File: config.mk
export PLATFORM = asap7
export DESIGN_NAME = hamming_tx_ser
export DESIGN_NICKNAME = d
export VERILOG_FILES = /design/src/rtl/hamming_tx_ser.sv
export SDC_FILE = /design/constraint.sdc
export NUM_CORES = 1
export LEC_CHECK = 0
export BUFFER_PORTS_ARGS = -buffer_cell BUFx2_ASAP7_75t_R
export CAP_MARGIN = 20
export CELL_PAD_IN_SITES_DETAIL_PLACEMENT = 1
export CELL_PAD_IN_SITES_GLOBAL_PLACEMENT = 1
export CORE_AREA = 1.5 1.5 8.6 8.8
export CORNER = WC
export CTS_CLUSTER_SIZE = 12
export DETAILED_ROUTE_END_ITERATION = 8
export DIE_AREA = 0 0 10.1 10.3
export GPL_TIMING_DRIVEN = 0
export PLACE_DENSITY_LB_ADDON = 0.1
export SYNTH_ARGS = -nofsm -noshare
export SYNTH_HDL_FRONTEND = slang
export SYNTH_SLANG_ARGS = --single-unit
File: constraint.sdc
# times in ps, capacitances in fF
create_clock -name clk -period 910 [get_ports clk]
set_clock_uncertainty 5 [all_clocks]
set_input_delay 182 -clock clk [delete_from_list [all_inputs] [get_ports clk]]
set_output_delay 182 -clock clk [all_outputs]
set_load 5 [all_outputs]
File: src/rtl/hamming_tx_ser.sv
// hamming_tx_ser: Hamming(15,11) encoder with LSB-first serial transmitter
// Ports: clk/RST (async active-low) | data_in[10:0], in_valid, in_ready: word handshake
//        shift: bit-advance enable | sl_out: serial bit | frame_start: bit 0 on sl_out
//        busy: SEND or GAP | done: one-cycle pulse after the last bit is consumed
// Option: HAMMING_TX_PARITY_EN appends an overall even-parity bit (16-bit frame)
module hamming_tx_ser #(
  parameter int GAP_CYCLES = 0
) (
  input  logic        clk,
  input  logic        RST,
  input  logic [10:0] data_in,
  input  logic        in_valid,
  output logic        in_ready,
  input  logic        shift,
  output logic        sl_out,
  output logic        frame_start,
  output logic        busy,
  output logic        done
);
`ifdef HAMMING_TX_PARITY_EN
  localparam int FRAME_LEN = 16;
`else
  localparam int FRAME_LEN = 15;
`endif
  localparam logic [3:0] LAST_BIT = 4'(FRAME_LEN - 1);
  localparam logic [7:0] GAP_LAST = 8'(GAP_CYCLES - 1);
  typedef enum logic [1:0] {IDLE, SEND, GAP} state_t;
  state_t state_q, state_d;
  logic [FRAME_LEN-1:0] sr_q, sr_d, cw;
  logic [3:0] cnt_q, cnt_d;
  logic [7:0] gap_q, gap_d;
  logic done_q, done_d;
  logic [14:0] c;
  logic p1, p2, p4, p8;
  // parity k covers every data position whose index has bit k set
  assign p1 = data_in[0] ^ data_in[1] ^ data_in[3] ^ data_in[4] ^ data_in[6] ^ data_in[8] ^ data_in[10];
  assign p2 = data_in[0] ^ data_in[2] ^ data_in[3] ^ data_in[5] ^ data_in[6] ^ data_in[9] ^ data_in[10];
  assign p4 = data_in[1] ^ data_in[2] ^ data_in[3] ^ data_in[7] ^ data_in[8] ^ data_in[9] ^ data_in[10];
  assign p8 = ^data_in[10:4];
  assign c = {data_in[10:4], p8, data_in[3:1], p4, data_in[0], p2, p1};
`ifdef HAMMING_TX_PARITY_EN
  assign cw = {^c, c};
`else
  assign cw = c;
`endif
  always_comb begin
    state_d = state_q;
    sr_d    = sr_q;
    cnt_d   = cnt_q;
    gap_d   = gap_q;
    done_d  = 1'b0;
    unique case (state_q)
      IDLE: if (in_valid) begin
        state_d = SEND;
        sr_d    = cw;
        cnt_d   = '0;
      end
      SEND: if (shift) begin
        sr_d  = {1'b0, sr_q[FRAME_LEN-1:1]};
        cnt_d = cnt_q + 4'd1;
        if (cnt_q == LAST_BIT) begin
          done_d  = 1'b1;
          cnt_d   = '0;
          gap_d   = '0;
          state_d = (GAP_CYCLES > 0) ? GAP : IDLE;
        end
      end
      GAP: begin
        gap_d = gap_q + 8'd1;
        if (gap_q == GAP_LAST) begin
          gap_d   = '0;
          state_d = IDLE;
        end
      end
      default: state_d = IDLE;
    endcase
  end
  always_ff @(posedge clk or negedge RST) begin
    if (!RST) begin
      state_q <= IDLE;
      sr_q    <= '0;
      cnt_q   <= '0;
      gap_q   <= '0;
      done_q  <= 1'b0;
    end else begin
      state_q <= state_d;
      sr_q    <= sr_d;
      cnt_q   <= cnt_d;
      gap_q   <= gap_d;
      done_q  <= done_d;
    end
  end
  assign in_ready    = state_q == IDLE;
  assign busy        = state_q != IDLE;
  assign sl_out      = (state_q == SEND) & sr_q[0];
  assign frame_start = (state_q == SEND) && (cnt_q == '0);
  assign done        = done_q;
endmodule

======== Word-level counts from Yosys, hierarchy flattened ========
Index checks and enable logic that the tools add are counted.
operators by class
  $add $sub $neg .......................... 2
  equality and inequality tests ........... 8
  muxes and demuxes ....................... 19
  bitwise logic cells ..................... 19
  reductions and logical operators ........ 10
operator list
  cell                                                  number
  2-to-1 mux 15 bit                                     2
  case mux 15 bit (2 select lines)                      1
  2-to-1 mux 8 bit                                      3
  XOR 1 bit                                             18
  case mux 8 bit (2 select lines)                       1
  2-to-1 mux 4 bit                                      3
  adder 8 x 1 -> 8 bit (second input constant)          1
  equality test 8 bit (second input constant)           1
  2-to-1 mux 2 bit                                      4
  inequality test 2 bit (second input constant)         4
  case mux 4 bit (2 select lines)                       1
  parity 7 bit                                          1
  case mux 2 bit (3 select lines)                       1
  AND reduction 3 bit                                   2
  nonzero test 2 bit                                    3
  adder 4 x 1 -> 4 bit (second input constant)          1
  equality test 4 bit (second input constant)           1
  logical NOT 4 bit                                     1
  AND reduction 4 bit                                   1
  2-to-1 mux 1 bit                                      3
  equality test 2 x 1 -> 1 bit (second input constant)  1
  equality test 2 bit (second input constant)           1
  logical NOT 2 bit                                     1
  AND 1 bit                                             1
  logical AND 1 bit                                     1
storage, ports and cells
  register bits after elaboration ......... 30
  input port bits ......................... 15
  output and inout bits ................... 5

======== Logic depth before layout (Yosys ltp) ========
Gate-level depths: netlist of run 1.
  word-level depth ........................ 8
  depth in mapped cells ................... 6

======== Worst setup path before layout of run 1 ========
Ideal clock, no wire load.
  path kind ............................... flip-flop to output port
  from .................................... register state_q[0]
  to ...................................... output port frame_start
  arrival ................................. 355.2 ps
  required time ........................... 723.0 ps
  slack ................................... 367.8 ps
  cell stages (with the launch flop) ...... 5
  path buffers ............................ 2
  cell sequence ........................... DFFASRHQNx1 > BUFx6f > INVx3 > BUFx2 > AND5x1
between the ends
  cells in the longest elaborated chain, start to end .. 2
ends and longest elaborated chain
  item                          line  text
  start, declared               28    state_t state_q, state_d;
  start signal, assigned        86    state_q <= state_d;
  equality test 2 x 1 -> 1 bit  96    assign frame_start = (state_q == SEND) && (cnt_q == '0);
  logical AND 1 bit             96
  end, declared                 16    output logic frame_start,
No other way between the ends.

======== Final worst setup path of run 1 ========
Same ends and word-level chain as after synthesis.

==> summary.txt, run 1 <==
Cells and area
  • Nets: 194
  • Finished Core Util: approximately 49%
  • # fillers: about 340
  • Design Area, Final: between 20 and 25 µm²
  • Area Growth Syn to Fin: 19.71%
  • Ant. Diodes: 0
  • Final std cells w/o fill: 230
  • Share of post-route cells with drive strength above 1: between 30% and 40%

Synth
  • Largest area contributor in the synthesized netlist: DFFASRHQNx1
  • Simple-Gate Fraction of Synth Area: a little under a fifth
  • Synth top area cells: DFFASRHQNx1, OA211x2, XNOR2x2
  • Largest family of logic cells by synthesized area: compound AO/OA/AOI/OAI gates
  • Top_reg_cell synth: DFFASRHQNx1
  • Synthesized area: 20.27 µm²
  • Top-count cell post-synth: DFFASRHQNx1
  • Synth cell types: 28
  • Synth top area share: 39.28%
  • Async set-or-reset flop fraction in the synthesized netlist: 100.0%
  • XOR/XNOR share of the synthesized area: between 10% and 20%
  • Post-synth top cells: DFFASRHQNx1, OA211x2, NAND2x1
  • Flops & latches, synth: 21
  • Synthesis Warnings: 1
  • Post-synthesis adder-cell area fraction: 0%
  • Mean area per synthesized cell: roughly 0.15 µm²
  • Register area share after synthesis: between 30% and 40%
  • Post-synthesis compound-gate area fraction: ~22%
  • Cells after synthesis: 136

Worst setup path
  • Delay-heaviest family, CP: buffers and inverters
  • Crit. End Element: output pin
  • Crit path max fanout: 10
  • Critical-path cell list: BUFx6f > INVx3 > BUFx2 > AND5x1 > BUFx2
  • Buf+Inv Stages, Crit Path: 4
  • Startpoint type of the worst setup path: flip-flop
  • Crit Path Category: flip-flop to output pin
  • Cell mode on critical path: BUFx2
  • Largest stage delay on the critical path: roughly 120 ps
  • CP required: slightly above 700 ps
  • Worst path slowest cell: DFFASRHQNx1
  • Worst Path Arrival: about 420 ps

Detailed routing
  • Number of DRC markers in iteration 0: 34
  • WL/cell: 1.735 µm
  • Vias per inst: between 5 and 6
  • M2 Routed Length: ~160 µm
  • Router iterations before antenna repair: 3
  • Detailed Route WL: roughly 400 µm
  • Routed Antenna Nets: 0
  • Number of remaining DRC errors: 0
  • M3 Wirelength: roughly 200 µm
  • Highest metal used: M5
  • Routed vias: ~1400
  • M4 Routed Length: roughly 17 µm

Worst hold path
  • Tightest Hold Check Type: flip-flop to flip-flop

Clock network
  • Clk sinks: 21
  • CTS root buf: BUFx2
  • CTS Buffer Depth: 2
  • CTS clock-pin slew for the worst setup and hold paths: approximately 58 ps
  • CTS tree: done
  • CTS Hold Bufs: 0
  • Worst skew pair latency: a little over 70 ps
  • Post-CTS resize count: 0
  • Post-CTS setup buffers: 0
  • TritonCTS Buffers: 3
  • H-tree depth: 1

Timing
  • Final worst-path cycle share: between 60% and 70%
  • Minimum clock period: around 600 ps
  • Final setup vio count: 0
  • Hold Vio Cnt, Final: 0
  • Achievable Freq: around 1700 MHz
  • Slew margin rel.: a little over half
  • Worst-margin pin slew: ~140 ps
  • RSZ-0062 raised after global routing: no
  • Max-slew violations: 0
  • Setup_tns: 0 ps
  • Final hold slack: between 70 and 80 ps

Global routing
  • Vias in the first global route: approximately 1400
  • Grt ovf: 0
  • Largest net degree at the start of global routing: 22
  • GRT Overall Usage: under 10%
  • First-pass GRT wire length: between 600 and 700 µm

Placement
  • Post-DP HPWL: between 300 and 400 µm
  • Area after DPL: approximately 24 µm²
  • Port Buffers: 18
  • Placed Cells: between 200 and 250
  • Final GP Congestion: 0.5036

Power
  • VDD IR max: ~730 µV
  • LEAKAGE: between 200 and 250 nW
  • Switching component of the power: 42.99 µW
  • Clock share of power: between 8 and 9%
  • Sequential Power Share: around two fifths
  • Cell-internal power: 70.17 µW
  • Comb power frac: around half
  • Net Sw Frac: 37.92%
  • PwrDens: between 4000 and 5000 nW/µm²

Floorplanning
  • Boundary Pins: 20
  • Die width: around 10 µm
  • Core footprint: ~50 µm²
  • # rows: 26
  • Die area: 104.0 µm²
  • Die Y: 10.30 µm
  • Initial cell density of the core: 40.81%

Job
  • Maxcap violations: 0

Outcome
  • Status: finished clean
==> worst paths after layout <==
check	depth (start not counted)	start	endpoint	slack, ps
max	5	state_q[0]	frame_start	307
min	1	sr_q[5]	sr_q[5]	76
max reg2reg	6	state_q[0]	sr_q[6]	525
min reg2reg	1	sr_q[5]	sr_q[5]	76
max in group asynchronous	1	RST	sr_q[13]	743
min in group asynchronous	1	RST	sr_q[0]	116
==> logic make-up (layout without fill, tap and decap cells) <==
group | Yosys count | after routing
and+or+nand+nor | 39 | 39
AOI/OAI and AO/OA | 37 | 37
DFF | 21 | 21
buffers and inverters | 21 | 43
xor gates and xnor gates | 17 | 17
other | 1 | 21
==> layout by cell type, fill, tap and decap left out <==
cell / instances
AND5x1: 2
DFFASRHQNx1: 21
AO21x1: 3
AND5x2: 1
OR2x2: 2
OR4x1: 3
INVx3: 1
AO221x1: 2
INVx1: 11
AO32x1: 1
OR3x1: 4
OAI21x1: 2
AND3x1: 5
NOR2x1: 5
AOI211x1: 2
OA21x2: 3
NAND2x1: 12
XNOR2x2: 8
AND2x2: 5
BUFx6f: 1
BUFx2: 26
XNOR2x1: 6
XOR2x2: 3
BUFx3: 3
BUFx4f: 1
AOI21x1: 10
OA211x2: 14
TIEHIx1: 21
==> registers in the layout, summed over array words and instances (netlist names) <==
signal   flops
cnt_q        4
done         1
sr_q        15
state_q      1
==> power groups by stage <==
| stage | sequential (mW) | clock, mW | combinational, mW |
|---|---|---|---|
| 6_report | 0.0455 | 0.0100 | 0.0578 |
| 5_1_grt | 0.0465 | 0.0109 | 0.0612 |
| 4_1_cts | 0.0456 | 0.0103 | 0.0584 |
| 3_5_place_dp | 0.0463 | 0 | 0.0582 |
| 3_3_place_gp | 0.0459 | 0 | 0.0576 |
| 2_1_floorplan | 0.0453 | 0 | 0.0495 |
==> through the flow <==
stage,power (mW),setup slack [ps]
after floorplan,0.09475,367.8
after global placement,0.1035,393.4
after detailed placement,0.1045,394.9
after CTS,0.1142,303.3
after global routing,0.1187,282.9
final,0.1134,307.1
==> area by class of cell <==
cell class / instances / area (µm²) / area share, %
buffer: 9 / 0.8165 / 3.365
clock buffer: 4 / 0.2916 / 1.202
inverter: 12 / 0.5540 / 2.284
multi-input combinational: 93 / 10.89 / 44.89
sequential: 21 / 7.961 / 32.81
tap: 52 / 1.516 / 6.250
tie: 21 / 0.9185 / 3.786
timing repair buffer: 18 / 1.312 / 5.409
==> per-layer routing <==
metal / global-route usage, % / vias to the layer above
M7: 0 / -
M6: 0 / 0
M5: 2.158 / 0
M4: 1.503 / 15
M3: 9.971 / 41
M2: 10.63 / 783
M1: - / 524
Note: power is estimated with default switching activity, not from simulation.
==> inputs of run 2 (changes only) <==
==> constraint.sdc (replaced) <==
# times in ps, capacitances in fF
create_clock -name clk -period 530 [get_ports clk]
set_clock_uncertainty 5 [all_clocks]
set_input_delay 106 -clock clk [delete_from_list [all_inputs] [get_ports clk]]
set_output_delay 106 -clock clk [all_outputs]
set_load 5 [all_outputs]
==> summary.txt, run 2 (synthesized netlist as in run 1, its figures left out) <==
Outcome
  • Status: finished clean

Cells and area
  • Largest regs: sr_q: 15 flops, cnt_q: 4 flops
  • Ant. Diodes: 0
  • Max FFs per register: 15
  • Biggest register: sr_q
  • Share of post-route cells with drive strength above 1: 37.85%
  • Most frequent cells in the layout: BUFx2, DFFASRHQNx1, TIEHIx1
  • Most common cell after layout, fill and taps aside: BUFx2
  • Nets: a little under 200
  • Area Growth Syn to Fin: 19.35%

Worst setup path
  • Largest stage delay on the critical path: around 120 ps
  • Delay-heaviest family, CP: buffers and inverters
  • Worst path slowest cell: DFFASRHQNx1
  • Worst Path Arrival: between 300 and 400 ps
  • Critical-path cell list: BUFx6f > INVx3 > AND5x1 > BUFx2
  • Worst R2R Setup Slack: around 130 ps
  • Crit Path Category: flip-flop to output pin
  • CP required: 419 ps
  • Crit path max fanout: 15
  • Startpoint type of the worst setup path: flip-flop
  • Buf+Inv Stages, Crit Path: 3
  • Crit. End Element: output pin

Placement
  • Final GP Congestion: 0.5036
  • Port Buffers: 18
  • Post-DP HPWL: about 320 µm
  • Pre-CTS setup slack: 90.88 ps

Floorplanning
  • Initial cell density of the core: roughly two fifths
  • Die Y: 10.30 µm
  • # rows: 26
  • Die width: approximately 10 µm
  • Die area: ~100 µm²
  • Boundary Pins: 20
  • Core footprint: roughly 50 µm²

Detailed routing
  • Detailed Route WL: about 390 µm
  • Routed Antenna Nets: 0
  • Router iterations before antenna repair: 3
  • WL/cell: around 1.7 µm
  • Routed vias: about 1400
  • Number of DRC markers in iteration 0: 40
  • Number of remaining DRC errors: 0
  • Vias per inst: 5.978

Power
  • LEAKAGE: roughly 210 nW
  • VDD IR max: 1254 µV
  • PwrDens: between 8000 and 9000 nW/µm²
  • Design Power: between 150 and 200 µW

Timing
  • Achievable Freq: ~2100 MHz
  • Worst-margin pin slew: ~140 ps
  • RSZ-0062 raised after global routing: no
  • Hold Vio Cnt, Final: 0
  • Max-slew violations: 0
  • Slew margin rel.: a little under three fifths
  • Final setup vio count: 0
  • Final worst-path cycle share: between 90% and 100%
  • Minimum clock period: approximately 490 ps
  • Setup WS post-layout: approximately 43 ps
  • Setup_tns: 0 ps

Worst hold path
  • Tightest Hold Check Type: input pin to async pin

Clock network
  • CTS tree: done
  • H-tree depth: 1
  • CTS clock-pin slew for the worst setup and hold paths: between 50 and 60 ps
  • Clk sinks: 21
  • Post-CTS resize count: 0
  • CTS Buffer Depth: 2
  • CTS root buf: BUFx2
  • TritonCTS Buffers: 3
  • Worst skew pair latency: approximately 70 ps

Global routing
  • Largest net degree at the start of global routing: 22
  • Grt ovf: 0
  • First-pass GRT wire length: about 670 µm
  • GRT Overall Usage: 4.928%
  • Vias in the first global route: ~1400

Job
  • Maxcap violations: 0
[run 2: changes by cell type in the layout (fill, tap and decap cells not counted), sizes merged]
cell	delta
BUF	-1
[run 2: metrics by stage]
stage                     hold slack (ps)  utilization, %  area, µm²  cells
final                               39.85           48.71      24.19    229
after detailed placement            78.45           48.27      23.97    226
after CTS                           39.89           48.71      24.19    229
after global placement              76.42           48.27      23.97    226
after global routing                39.55           48.71      24.19    229
after floorplan                     72.75               -      21.14    156
[run 2: layout make-up]
cell class | count | area [µm²]
Multi-Input combinational cell | 93 | 10.89
Buffer | 8 | 0.7436
Fill cell | 338 | 25.47
Tie cell | 21 | 0.9185
Sequential cell | 21 | 7.961
Inverter | 12 | 0.5540
Timing Repair Buffer | 18 | 1.312
Clock buffer | 4 | 0.2916
Tap cell | 52 | 1.516
[run 2: final timing paths]
| path | endpoint | from | depth (start not counted) |
|---|---|---|---|
| worst max-delay path | frame_start | state_q[0] | 4 |
| worst min-delay path | sr_q[0] | RST | 1 |
| worst max register to register | sr_q[6] | state_q[0] | 6 |
| worst min register to register | sr_q[5] | sr_q[5] | 1 |
| max in group asynchronous | sr_q[13] | RST | 1 |
| min in group clk | state_q[0] | in_valid | 3 |
[run 2: repair_timing]
item                       in CTS  in global routing
setup buffers                   0                  0
setup endpoints to repair       1                  0
hold buffers                    0                  0
[run 2: power by group]
part           internal [mW]  total (mW)  switching [mW]
clock network        0.00599      0.0172          0.0112
registers             0.0624      0.0781          0.0157
logic                 0.0517      0.0985          0.0467
total                  0.120       0.194          0.0736
[run 2: per-layer routing]
metal	part of all wire (%)	vias to the layer above	global-route usage, %	wire length, µm
M1	-	522	-	-
M2	40	793	10.53	158
M3	50	39	9.797	197
M4	4.3	15	1.503	17
M5	5.1	0	2.158	20
M6	0	0	0	0
M7	0	-	0	0
==> inputs of run 3 (changes only) <==
--- a/config.mk
+++ b/config.mk
@@ -16,6 +16,7 @@
 export DIE_AREA = 0 0 10.1 10.3
 export GPL_TIMING_DRIVEN = 0
 export PLACE_DENSITY_LB_ADDON = 0.1
+export REMOVE_ABC_BUFFERS = 1
 export SYNTH_ARGS = -nofsm -noshare
 export SYNTH_HDL_FRONTEND = slang
 export SYNTH_SLANG_ARGS = --single-unit
==> summary.txt, run 3 (synthesized netlist as in run 1, its figures left out) <==
Cells and area
  • Final std cells w/o fill: between 200 and 250
  • Multi-input gate area: around 11 µm²
  • Largest regs: sr_q: 15 flops, cnt_q: 4 flops
  • Most frequent cells in the layout: BUFx2, DFFASRHQNx1, TIEHIx1
  • Nets: 189
  • Biggest register: sr_q
  • Ant. Diodes: 0
  • Max FFs per register: 15
  • Area Growth Syn to Fin: 18.20%
  • Most common cell after layout, fill and taps aside: BUFx2
  • Share of post-route cells with drive strength above 1: a little over a third
  • Sequential cell area: between 7 and 8 µm²
  • # fillers: ~330

Clock network
  • Post-CTS resize count: 0
  • CTS tree: done
  • TritonCTS Buffers: 3
  • CTS Buffer Depth: 2
  • CTS Hold Bufs: 0
  • Clk sinks: 21
  • Worst skew pair latency: 69 ps
  • CTS root buf: BUFx2
  • CTS clock-pin slew for the worst setup and hold paths: 57 ps
  • Post-CTS setup buffers: 0
  • H-tree depth: 1

Detailed routing
  • Number of remaining DRC errors: 0
  • WL/cell: 1.716 µm
  • Router iterations before antenna repair: 4
  • Number of DRC markers in iteration 0: 45
  • Routed vias: around 1300
  • Detailed Route WL: 386 µm
  • Routed Antenna Nets: 0
  • Vias per inst: roughly 5.9

Worst setup path
  • Crit path max fanout: 15
  • CP required: 419 ps
  • Startpoint type of the worst setup path: flip-flop
  • Worst R2R Setup Slack: approximately 75 ps
  • Worst Path Arrival: 396 ps
  • Largest stage delay on the critical path: between 100 and 150 ps
  • Worst path slowest cell: DFFASRHQNx1
  • Terminus of the critical flop-to-flop path: sr_q[6]
  • R2r startpoint: state_q[0]
  • Crit. End Element: output pin
  • Crit Path Category: flip-flop to output pin
  • R2R depth: 5
  • Critical-path cell list: BUFx6f > INVx3 > AND5x1 > BUFx2

Global routing
  • Largest net degree at the start of global routing: 22
  • Grt ovf: 0
  • GRT Overall Usage: between 4 and 5%
  • First-pass GRT wire length: roughly 640 µm
  • Vias in the first global route: ~1400

Worst hold path
  • Tightest Hold Check Type: input pin to async pin

Timing
  • Slew margin rel.: between 50% and 60%
  • Worst-margin pin slew: approximately 160 ps
  • Max-slew violations: 0
  • Minimum clock period: between 500 and 600 ps
  • Achievable Freq: 1971 MHz
  • Final worst-path cycle share: 95.73%
  • Final setup vio count: 0
  • RSZ-0062 raised after global routing: no
  • Hold Vio Cnt, Final: 0

Floorplanning
  • # rows: 26
  • Die area: between 100 and 150 µm²
  • Boundary Pins: 20
  • Die width: between 10 and 15 µm
  • Die Y: just over 10 µm
  • Initial cell density of the core: between 40% and 50%
  • Core footprint: slightly below 50 µm²

Job
  • Maxcap violations: 0

Placement
  • Post-DP HPWL: slightly above 300 µm
  • Final GP Congestion: slightly above 0.5
  • Port Buffers: 19
  • Placed Cells: 221

Power
  • PwrDens: 7944 nW/µm²
  • VDD IR max: around 1300 µV
  • LEAKAGE: roughly 210 nW
  • Design Power: between 150 and 200 µW

Outcome
  • Status: finished clean
==> run 3: worst max-delay path by stage <==
stage                              to        from  slack (ps)
final                     frame_start  state_q[0]          23
after global routing      frame_start  state_q[0]           5
after CTS                 frame_start  state_q[0]          19
after detailed placement      sr_q[6]  state_q[0]          81
after global placement        sr_q[6]  state_q[0]         -80
after floorplan              sr_q[10]  state_q[0]         -53
==> run 3: per-stage QoR <==
step / worst slack [ps] / util (%) / setup TNS (ps) / instance area (µm²) / hold slack, ps
after floorplan: -53.48 / - / -565.2 / 20.32 / 72.75
final: 22.63 / 48.24 / 0 / 23.95 / 41.06
after detailed placement: 81.29 / 47.65 / 0 / 23.66 / 77.20
after global routing: 4.924 / 48.24 / 0 / 23.95 / 38.89
after CTS: 19.37 / 48.24 / 0 / 23.95 / 41.33
after global placement: -80.35 / 46.77 / -897.2 / 23.23 / 76.39
==> run 3: critical path, delay by kind of cell (launching register included) <==
kind	cells	cell delay [ps]
and+or+nand+nor	1	63
buffers and inverters	3	129
DFF	1	130
==> run 3: power by group <==
group,leakage (nW),internal [mW],switching [mW]
Sequential,53.5,0.0624,0.0158
Combinational,157,0.0494,0.0454
Clock,3.77,0.00600,0.0111
Total,214,0.118,0.0723
==> run 3: cell type report <==
cell class / count / area share, %
multi-input combinational: 93 / 45.47
timing repair buffer: 22 / 7.608
inverter: 12 / 2.313
tie: 21 / 3.834
sequential: 21 / 33.23
tap: 52 / 6.330
clock buffer: 4 / 1.217
==> run 3: routing by layer <==
| metal | track usage [%] | routed length (µm) | vias up |
|---|---|---|---|
| M1 | - | - | 513 |
| M2 | 10.37 | 154 | 765 |
| M3 | 9.420 | 198 | 37 |
| M4 | 1.503 | 20 | 14 |
| M5 | 1.608 | 13 | 0 |
| M6 | 0 | 0 | 0 |
| M7 | 0 | 0 | - |
